**src/rtl/v_dreq_gen.sv**
```systemverilog
// v_dreq_gen: peripheral-side DMA request generator.
// Turns RX fill level / TX free space into burst requests toward the DMA
// request mux and counts the per-beat acks returned for each burst.
// Ports:
//   clk_i, rst_i          clock, synchronous active-high reset
//   ren_i / wen_i         direction enables
//   rlvl_i / wfree_i      RX entries available / TX entries free
//   rthr_i / wthr_i       burst length (0 -> 1, clamped to FIFO_DEPTH)
//   rreq_o / wreq_o       request levels toward the mux
//   rack_i / wack_i       one pulse per completed beat
//   rbusy_o / wbusy_o     direction FSM not idle
//   rrem_o / wrem_o       beats remaining in the current burst
//   err_o, clr_err_i      sticky stray-ack error and its clear

// One direction: IDLE -> REQ (counting acks) -> GAP -> IDLE.
module v_dreq_dir #(
    parameter int DEPTH = 16,
    parameter int LW    = $clog2(DEPTH + 1)
) (
    input  logic          clk_i,
    input  logic          rst_i,
    input  logic          en_i,
    input  logic [LW-1:0] lvl_i,
    input  logic [LW-1:0] thr_i,
    input  logic          ack_i,
    output logic          req_o,
    output logic          busy_o,
    output logic [LW-1:0] rem_o,
    output logic          ackerr_o
);

    typedef enum logic [1:0] {
        S_IDLE = 2'd0,
        S_REQ  = 2'd1,
        S_GAP  = 2'd2
    } state_t;

    state_t        r_state;
    state_t        w_nxt;
    logic [LW-1:0] r_rem;
    logic [LW-1:0] w_thr_eff;
    logic          w_go;

    always_comb begin
        w_thr_eff = thr_i;
        if (thr_i == '0)
            w_thr_eff = LW'(1);
        else if (thr_i > LW'(DEPTH))
            w_thr_eff = LW'(DEPTH);
    end

    assign w_go = en_i && (lvl_i >= w_thr_eff);

    // State register
    always_ff @(posedge clk_i) begin
        if (rst_i)
            r_state <= S_IDLE;
        else
            r_state <= w_nxt;
    end

    // Next-state logic
    always_comb begin
        w_nxt = r_state;
        unique case (r_state)
            S_IDLE: if (w_go) w_nxt = S_REQ;
            S_REQ:  if (ack_i && r_rem == LW'(1)) w_nxt = S_GAP;
            S_GAP:  w_nxt = S_IDLE;
            default: w_nxt = S_IDLE;
        endcase
    end

    // Beat counter: loaded on burst start, forced to 0 outside REQ
    always_ff @(posedge clk_i) begin
        if (rst_i) begin
            r_rem <= '0;
        end else begin
            unique case (r_state)
                S_IDLE: r_rem <= w_go ? w_thr_eff : '0;
                S_REQ: begin
                    if (ack_i && r_rem != '0)
                        r_rem <= r_rem - LW'(1);
                end
                default: r_rem <= '0;
            endcase
        end
    end

    // Outputs
    always_comb begin
        req_o    = (r_state == S_REQ);
        busy_o   = (r_state != S_IDLE);
        rem_o    = r_rem;
        // An ack is only legal while the request is visible
        ackerr_o = ack_i && (r_state != S_REQ);
    end

endmodule

module v_dreq_gen #(
    parameter int FIFO_DEPTH = 16,
    parameter int LW         = $clog2(FIFO_DEPTH + 1)
) (
    input  logic          clk_i,
    input  logic          rst_i,
    input  logic          ren_i,
    input  logic          wen_i,
    input  logic [LW-1:0] rlvl_i,
    input  logic [LW-1:0] wfree_i,
    input  logic [LW-1:0] rthr_i,
    input  logic [LW-1:0] wthr_i,
    output logic          rreq_o,
    output logic          wreq_o,
    input  logic          rack_i,
    input  logic          wack_i,
    output logic          rbusy_o,
    output logic          wbusy_o,
    output logic [LW-1:0] rrem_o,
    output logic [LW-1:0] wrem_o,
    output logic          err_o,
    input  logic          clr_err_i
);

    logic w_rerr;
    logic w_werr;
    logic r_err;

    v_dreq_dir #(.DEPTH(FIFO_DEPTH), .LW(LW)) u_rd (
        .clk_i    (clk_i),
        .rst_i    (rst_i),
        .en_i     (ren_i),
        .lvl_i    (rlvl_i),
        .thr_i    (rthr_i),
        .ack_i    (rack_i),
        .req_o    (rreq_o),
        .busy_o   (rbusy_o),
        .rem_o    (rrem_o),
        .ackerr_o (w_rerr)
    );

    v_dreq_dir #(.DEPTH(FIFO_DEPTH), .LW(LW)) u_wr (
        .clk_i    (clk_i),
        .rst_i    (rst_i),
        .en_i     (wen_i),
        .lvl_i    (wfree_i),
        .thr_i    (wthr_i),
        .ack_i    (wack_i),
        .req_o    (wreq_o),
        .busy_o   (wbusy_o),
        .rem_o    (wrem_o),
        .ackerr_o (w_werr)
    );

    // Sticky error; a new stray ack beats a simultaneous clear
    always_ff @(posedge clk_i) begin
        if (rst_i)
            r_err <= 1'b0;
        else if (w_rerr || w_werr)
            r_err <= 1'b1;
        else if (clr_err_i)
            r_err <= 1'b0;
    end

    assign err_o = r_err;

endmodule

```
**config.mk**
```make
export PLATFORM = asap7
export DESIGN_NAME = v_dreq_gen
export DESIGN_NICKNAME = d
export VERILOG_FILES = /design/src/rtl/v_dreq_gen.sv
export SDC_FILE = /design/constraint.sdc
export NUM_CORES = 1
export LEC_CHECK = 0
export ABC_AREA = 1
export BUFFER_PORTS_ARGS = -buffer_cell BUFx2_ASAP7_75t_R
export CORE_MARGIN = 0.5
export CORE_UTILIZATION = 45
export CORNER = TC
export DETAILED_ROUTE_END_ITERATION = 8
export GPL_ROUTABILITY_DRIVEN = 0
export PLACE_DENSITY = 0.8
export SLEW_MARGIN = 20
export SYNTH_ARGS = -nofsm -noshare
export SYNTH_HDL_FRONTEND = slang
export SYNTH_SLANG_ARGS = --single-unit
```
**constraint.sdc**
```tcl
# times in ps, capacitances in fF
create_clock -name clk_i -period 555 [get_ports clk_i]
set_input_delay 55.5 -clock clk_i [delete_from_list [all_inputs] [get_ports clk_i]]
set_output_delay 55.5 -clock clk_i [all_outputs]
set_load 2 [all_outputs]
```
* Word level (Yosys, flattened, before mapping)
Cells that the tools add are included.
** Storage, ports and cells
- Word-level logic and storage cells :: 61
- Register bits after elaboration :: 15
- Input port bits :: 27
- Output and inout port bits :: 15
** Operators by class
- Equality and inequality tests :: 12
- Multiplexer cells :: 18
- Reduce and logical (&&, ||, !) cells :: 20
- Magnitude comparators :: 4
- Add/sub/neg operators :: 2
** Operator list (count)
- $mux 5 :: 8
- $pmux 5 s2 :: 2
- $ne 2x1->1 const B :: 8
- $eq 5x1->1 const B :: 2
- $ge 5x5->1 :: 2
- $gt 5x5->1 const B :: 2
- $logic_not 5->1 :: 2
- $reduce_bool 5->1 :: 2
- $sub 5x1->5 const B :: 2
- $logic_and 1x1->1 :: 8
- $mux 2 :: 4
- $pmux 2 s2 :: 2
- $reduce_bool 2->1 :: 3
- $eq 2x1->1 const B :: 2
- $logic_not 2->1 :: 2
- $reduce_and 2->1 :: 2
- $mux 1 :: 2
- $logic_or 1x1->1 :: 1

* Logic depth before layout (Yosys ltp)
Gate-level depths: netlist of the first run.
- Depth after elaboration :: 7
- Depth in mapped cells :: 8
- Mapped depth without buffers :: 8

* Cells and area by module
From an unflattened synthesis of the first run, not the netlist that was laid out.
** Unflattened totals
- Cells, all modules :: 184
- Area total of the unflattened synthesis :: 21.156 µm²
** By module, submodules not included
- v_dreq_dir :: sequential area each 2.041 µm², cells each 89, times used 2, area an instance 10.177 µm²
- v_dreq_gen :: sequential area each 0.292 µm², cells each 6, times used 1, area an instance 0.802 µm²

* Least setup slack after synthesis of the first run
OpenSTA, ideal clock, no wires.
- Path type :: reg-to-reg
- Start :: register u_rd.r_rem[0] (netlist: u_rd.rem_o[0])
- End :: register u_rd.r_rem[3] (netlist: u_rd.rem_o[3])
- Setup slack :: 327.8 ps
- Required time :: 534.3 ps
- Buffers on the path :: 0
- Arrival :: 206.5 ps
- Library setup time :: 20.7 ps
- Period minus slack after synthesis :: 227.2 ps
- Cell stages (with the launch flop) :: 9
- Path through :: DFFHQNx1 -> NAND2x1 -> NOR2x1 -> INVx2 -> OAI21x1 -> NAND2x2 -> INVx1 -> AO21x1 -> AOI21x1
** Between the ends
- Word-level cells in the longest chain between the ends :: 3
- Elaborated cells between the ends (all ways) :: 6
- Those cells by class :: 1 x add/sub; 1 x eq/ne; 2 x mux; 2 x reduce/logical
** Ends and longest elaborated chain
- start, declared :: line 40 : logic [LW-1:0] r_rem;
- start signal, assigned :: line 79 : S_IDLE: r_rem <= w_go ? w_thr_eff : '0;
- start signal, assigned :: line 82 : r_rem <= r_rem - LW'(1);
- $sub 5x1->5 or $reduce_bool 5->1 (tied branches) :: line 82, 81
- $mux 5 or $logic_and 1x1->1 (tied branches) :: line 81 : if (ack_i && r_rem != '0)
- $pmux 5 s2 or $ne 2x1->1 (tied branches)
Several ways; a longest one is shown, not always the timed one. The select of a mux whose other input is x is not followed.
A chain may end at the register's enable or synchronous reset.

* Worst setup path in the final report of the first run
Ends and elaborated chain as after synthesis.

==> flow_metrics.env, run 1 <==
export IMPL_timing_critical_path_cells="NAND2x1, NOR2x1, INVx2, OAI21x1, NAND2x2, INVx1, AO21x1, AOI21x1"
export IMPL_yosysUniqueCellTypes=27
export IMPL_skew_ps=4.78
export IMPL_drive_gt1_share_pct=32.9
export IMPL_post_route_util_pct=56.4
export IMPL_stdcell_area_sq_um=24.3
export IMPL_first_iter_violations=19
export IMPL_ys_seq_area_share_pct=21.7
export IMPL_finalCritPeriodShare_pct=43.5
export IMPL_slowest_stage="DFFHQNx1"
export IMPL_fmax_mhz=4140
export IMPL_cts_tree="built"
export IMPL_syn_area_per_cell_sq_um=0.111
export IMPL_synth_top_area_share_pct=21.7
export IMPL_p_leak_nw=18.5
export IMPL_rsz0062_at_grt="no"
export IMPL_cp_start_kind="flop"
export IMPL_slowest_delay_ps=68
export IMPL_hold_viol=0
export IMPL_root_buffer="BUFx2"
export IMPL_synth_largest_area_cell="DFFHQNx1"
export IMPL_ctsResizeCount=0
export IMPL_cap_violations=0
export IMPL_clockBufferDepth=2
export IMPL_vias_per_cell=5.67
export IMPL_max_vdd_ir_drop_uv=1130
export IMPL_p_seq_share_pct=34.5
export IMPL_crit_required_ps=590
export IMPL_clkSlewWorstSetupHoldPaths_ps=30
export IMPL_critPathMaxFanout=7
export IMPL_critPathBufInv=2
export IMPL_syn_nets=209
export IMPL_die_w_microns=7.70
export IMPL_grt_max_degree=15
export IMPL_async_reset_ff_share_pct=0
export IMPL_p_clk_share_pct=20.3
export IMPL_tightest_slew_ps=87.8
export IMPL_critPathKind="reg2reg"
export IMPL_port_buffers=41
export IMPL_p_sw_uw=43.6
export IMPL_dp_hpwl_microns=277
export IMPL_power_density_nw_per_um2=4800
export IMPL_maxSlewHeadroom_pct=72.6
export IMPL_synth_warnings=1
export IMPL_coreArea_sq_um=43.0
export IMPL_nets=250
export IMPL_grt_pass1_vias=1457
export IMPL_grt_pass1_wl_microns=552
export IMPL_num_io_pins=42
export IMPL_ant_nets=0
export IMPL_p_int_uw=73.0
export IMPL_ys_top_cells_by_area="DFFHQNx1 22%, AOI21x1 9.2%, OAI21x1 9.2%"
export IMPL_synth_commonest_cells="35 x INVx1, 16 x AOI21x1, 16 x NAND2x1, 16 x OAI21x1"
export IMPL_synth_cells=182
export IMPL_p_sw_share_pct=37.4
export IMPL_h_tree_depth=1
export IMPL_slew_viol_final=0
export IMPL_ys_ff_latch=15
export IMPL_setup_viol=0
export IMPL_synth_most_common_cell="INVx1"
export IMPL_drt_total_wl_microns=314
export IMPL_cp_top_family="flip-flops"
export IMPL_period_needed_ps=241
export IMPL_synthesis_area_sq_um=20.2
export IMPL_drc=0
export IMPL_dp_cells=266
export IMPL_cts_sinks=15
export IMPL_finalNonFillerCells=270
export IMPL_die_h_microns=7.70
export IMPL_synthFlopType="DFFHQNx1"
export IMPL_diodes=0
export IMPL_area_delta_synth_final_pct=20.4
export IMPL_vias=1531
export IMPL_cts_buffers=3
export IMPL_rows=24
export IMPL_fin_setup_tns_ps=0
export IMPL_place_area_sq_um=23.9
export IMPL_pwr_share_comb_pct=45.2
export IMPL_holdWs_ps=30.0
export IMPL_start_util_pct=46.9
export IMPL_wire_per_inst_microns=1.16
export IMPL_clk_latency_ps=44
export IMPL_postCtsSetupBuffers=0
export IMPL_ctsHoldBuffers=0
export IMPL_die_area_sq_um=59.2
export IMPL_outcome="complete, no violations"
export IMPL_track_usage_pct=7.25
export IMPL_crit_path_end_kind="flop"
export IMPL_dr_pass1_iters=2
export IMPL_overflow=0
export IMPL_crit_arrival_ps=277
export IMPL_hold_path_class="in2reg"
==> sequential cells by signal, summed over array words and instances, names as in the netlist <==
signal        count
u_rd.r_state      2
u_rd.rem_o        5
u_wr.rem_o        5
err_o             1
u_wr.r_state      2
==> cell usage in the layout, fill, tap and decap left out, drive strengths merged <==
cell type	Yosys	routed
AOI22	2	2
BUF	5	45
AND2	7	7
OAI22	1	1
NAND2	18	18
NOR3	1	1
AO21	13	13
NOR2	16	16
INV	40	40
OR5	2	2
OR3	3	3
AOI21	16	16
AOI211	1	1
DFFHQN	15	15
AND3	5	5
NAND3	8	8
OAI21	16	16
XOR2	4	4
OA211	2	2
OA21	7	7
==> power by group through the flow <==
stage	Sequential [mW]	Clock [mW]	Combinational [mW]
after floorplan	0.0413	0	0.0434
after global placement	0.0416	0	0.0527
after detailed placement	0.0416	0	0.0529
after CTS	0.0402	0.0238	0.0530
after global routing	0.0405	0.0249	0.0553
final	0.0402	0.0237	0.0527
==> metrics by stage <==
| step | setup slack, ps | power [mW] |
|---|---|---|
| finish | 314 | 0.117 |
| global route | 300 | 0.121 |
| CTS | 315 | 0.117 |
| detailed placement | 280 | 0.0945 |
| global placement | 285 | 0.0943 |
| floorplan | 328 | 0.0847 |
==> cells by family after synthesis <==
kind of cell	count (synthesis)	share of synthesized area (%)
xor+xnor	4	3.18
simple gates	60	30.7
buf+inv	45	12.6
flops	15	21.7
compound gates	58	31.9
==> worst paths after layout <==
path            startpoint         endpoint  slack, ps  cells after the start
max          u_rd.rem_o[0]    u_rd.rem_o[3]        314                      8
min reg2reg  u_rd.rem_o[2]    u_rd.rem_o[2]         70                      2
max reg2reg  u_rd.rem_o[0]    u_rd.rem_o[3]        314                      8
min                  rst_i  u_wr.r_state[0]         30                      2
==> cell type report <==
| type | instances | area, sq um |
|---|---|---|
| fillers | 235 | 18.7 |
| clock buffers | 4 | 0.423 |
| repair buffers | 41 | 2.99 |
| multi-input cells | 122 | 13.3 |
| well taps | 48 | 1.40 |
| flip-flops and latches | 15 | 4.37 |
| inverters | 40 | 1.84 |
==> per-layer routing <==
metal	wire (microns)	track usage (%)	up-vias
M7	0	0	-
M6	0	0	0
M5	17	3.25	0
M4	22	1.80	30
M3	141	13.1	74
M2	132	17.2	760
M1	-	-	667
Power figures use the tool's default switching activity.
==> inputs of run 2 (changes only) <==
Clock period 555 ps to 240 ps, I/O delays scaled along.
==> run 2 against run 1 <==
Largest power group unchanged; sequential power increased by 130%; die area unchanged; register-to-register slack got worse by 300 ps; non-clock buffer count up 5; utilization is 1.2 points higher; clock power is 140% higher; wire length is 7.3% higher.
==> flow_metrics.env, run 2 (synthesized netlist as in run 1, its figures left out) <==
export IMPL_final_cell_mix="45 x BUFx2, 34 x INVx1, 16 x NAND2x1, 16 x OAI21x1, 16 x AOI21x1"
export IMPL_pwr_share_comb_pct=46.3
export IMPL_grt_max_degree=11
export IMPL_slew_viol_final=0
export IMPL_gr_usage_m3_pct=14.9
export IMPL_fillers=260
export IMPL_dp_hpwl_microns=284
export IMPL_clk_latency_ps=44
export IMPL_p_leak_nw=19.3
export IMPL_grt_pass1_vias=1546
export IMPL_p_int_uw=172
export IMPL_clkSlewWorstSetupHoldPaths_ps=30
export IMPL_use_m4_pct=2.30
export IMPL_fmax_mhz=4470
export IMPL_die_w_microns=7.70
export IMPL_cts_tree="built"
export IMPL_h_tree_depth=1
export IMPL_critPathKind="reg2reg"
export IMPL_cts_buffers=3
export IMPL_first_iter_violations=6
export IMPL_hold_path_class="in2reg"
export IMPL_crit_required_ps=275
export IMPL_root_buffer="BUFx2"
export IMPL_wire_per_inst_microns=1.23
export IMPL_ant_nets=0
export IMPL_dr_wl_m3_microns=164
export IMPL_grt_pass1_wl_microns=584
export IMPL_hold_viol=0
export IMPL_drt_total_wl_microns=337
export IMPL_vias_per_cell=5.85
export IMPL_port_buffers=41
export IMPL_drc=0
export IMPL_vias=1610
export IMPL_setup_viol=0
export IMPL_track_usage_pct=7.64
export IMPL_num_io_pins=42
export IMPL_place_area_sq_um=24.3
export IMPL_stdcell_area_sq_um=24.8
export IMPL_skew_ps=3.61
export IMPL_setup_worst_path_start="u_rd.rem_o[1]"
export IMPL_p_seq_share_pct=33.4
export IMPL_rrSetupSlack_ps=16
export IMPL_crit_path_end_kind="flop"
export IMPL_hold_start="rack_i"
export IMPL_coreArea_sq_um=43.0
export IMPL_maxSlewHeadroom_pct=70.5
export IMPL_diodes=0
export IMPL_wl_m2_microns=131
export IMPL_outcome="complete, no violations"
export IMPL_period_needed_ps=224
export IMPL_max_vdd_ir_drop_uv=2770
export IMPL_wl_m4_microns=24
export IMPL_rows=24
export IMPL_start_util_pct=46.9
export IMPL_p_clk_share_pct=20.3
export IMPL_final_common_cell="BUFx2"
export IMPL_top_usage_layer="M2"
export IMPL_crit_arrival_ps=259
export IMPL_nets=255
export IMPL_p_sw_share_pct=37.7
export IMPL_cp_start_kind="flop"
export IMPL_overflow=0
export IMPL_power_density_nw_per_um2=11200
export IMPL_rsz0062_at_grt="no"
export IMPL_dr_pass1_iters=2
export IMPL_reg2reg_from="u_rd.rem_o[1]"
export IMPL_drive_gt1_share_pct=34.8
export IMPL_critPathMaxFanout=7
export IMPL_cap_violations=0
export IMPL_finalCritPeriodShare_pct=93.2
export IMPL_area_delta_synth_final_pct=22.8
export IMPL_clockBufferDepth=2
export IMPL_die_h_microns=7.70
export IMPL_m2_usage_pct=17.0
export IMPL_tightest_slew_ps=94.4
export IMPL_p_sw_uw=104
export IMPL_die_area_sq_um=59.2
export IMPL_fin_setup_tns_ps=0
export IMPL_cts_sinks=15
run 2: path summary, 6_finish.rpt:
check | end | cells after the start
max | u_rd.rem_o[0] | 8
min | u_rd.rem_o[0] | 3
max reg2reg | u_rd.rem_o[0] | 8
min reg2reg | u_rd.rem_o[2] | 2
run 2: what timing repair did:
action                                  CTS  global route
endpoints found under the setup margin    0             5
setup buffers                             0             0
hold buffers                              1             0
endpoints found under the hold margin     1             0
gates resized for setup                   0             1
run 2: layout make-up:
| class | count | area [sq um] | share of cell area (%) |
|---|---|---|---|
| sequential | 15 | 4.37 | 17.6 |
| tap | 48 | 1.40 | 5.65 |
| inverter | 40 | 1.85 | 7.47 |
| multi-input combinational | 122 | 13.3 | 53.5 |
| clock buffer | 4 | 0.423 | 1.71 |
| timing repair buffer | 46 | 3.47 | 14.0 |
run 2: metrics by stage:
stage | cells | hold WS [ps] | worst slack, ps | power [mW] | utilization (%)
CTS | 275 | 10.1 | 6.45 | 0.277 | 57.6
finish | 275 | 10.8 | 16.2 | 0.276 | 57.6
detailed placement | 270 | 48.1 | 7.83 | 0.223 | 56.4
global placement | 270 | 47.8 | 10.7 | 0.222 | 56.4
floorplan | 182 | 39.4 | 12.8 | 0.196 | -
global route | 275 | 10.8 | 5.00 | 0.286 | 57.6
run 2: worst max-delay path, cell delays in order, from the launching register on:
cell and delay [ps]:
DFFHQNx1 63, NAND2x1 27, NOR2x1 20, INVx2 13, OAI21x1 14, NAND2x2 17
INVx2 18, AO21x1 28, AOI21x1 13
run 2: power by group through the flow:
| stage | Clock (mW) | Sequential (mW) | Combinational, mW |
|---|---|---|---|
| floorplan | 0 | 0.0955 | 0.100 |
| global placement | 0 | 0.0955 | 0.126 |
| detailed placement | 0 | 0.0957 | 0.127 |
| CTS | 0.0565 | 0.0925 | 0.128 |
| global route | 0.0587 | 0.0930 | 0.134 |
| finish | 0.0561 | 0.0925 | 0.128 |
run 2: metal layers:
metal	part of all wire, %	vias up
M1	-	677
M2	39	827
M3	49	74
M4	7.1	32
M5	5.0	0
M6	0	0
M7	0	-
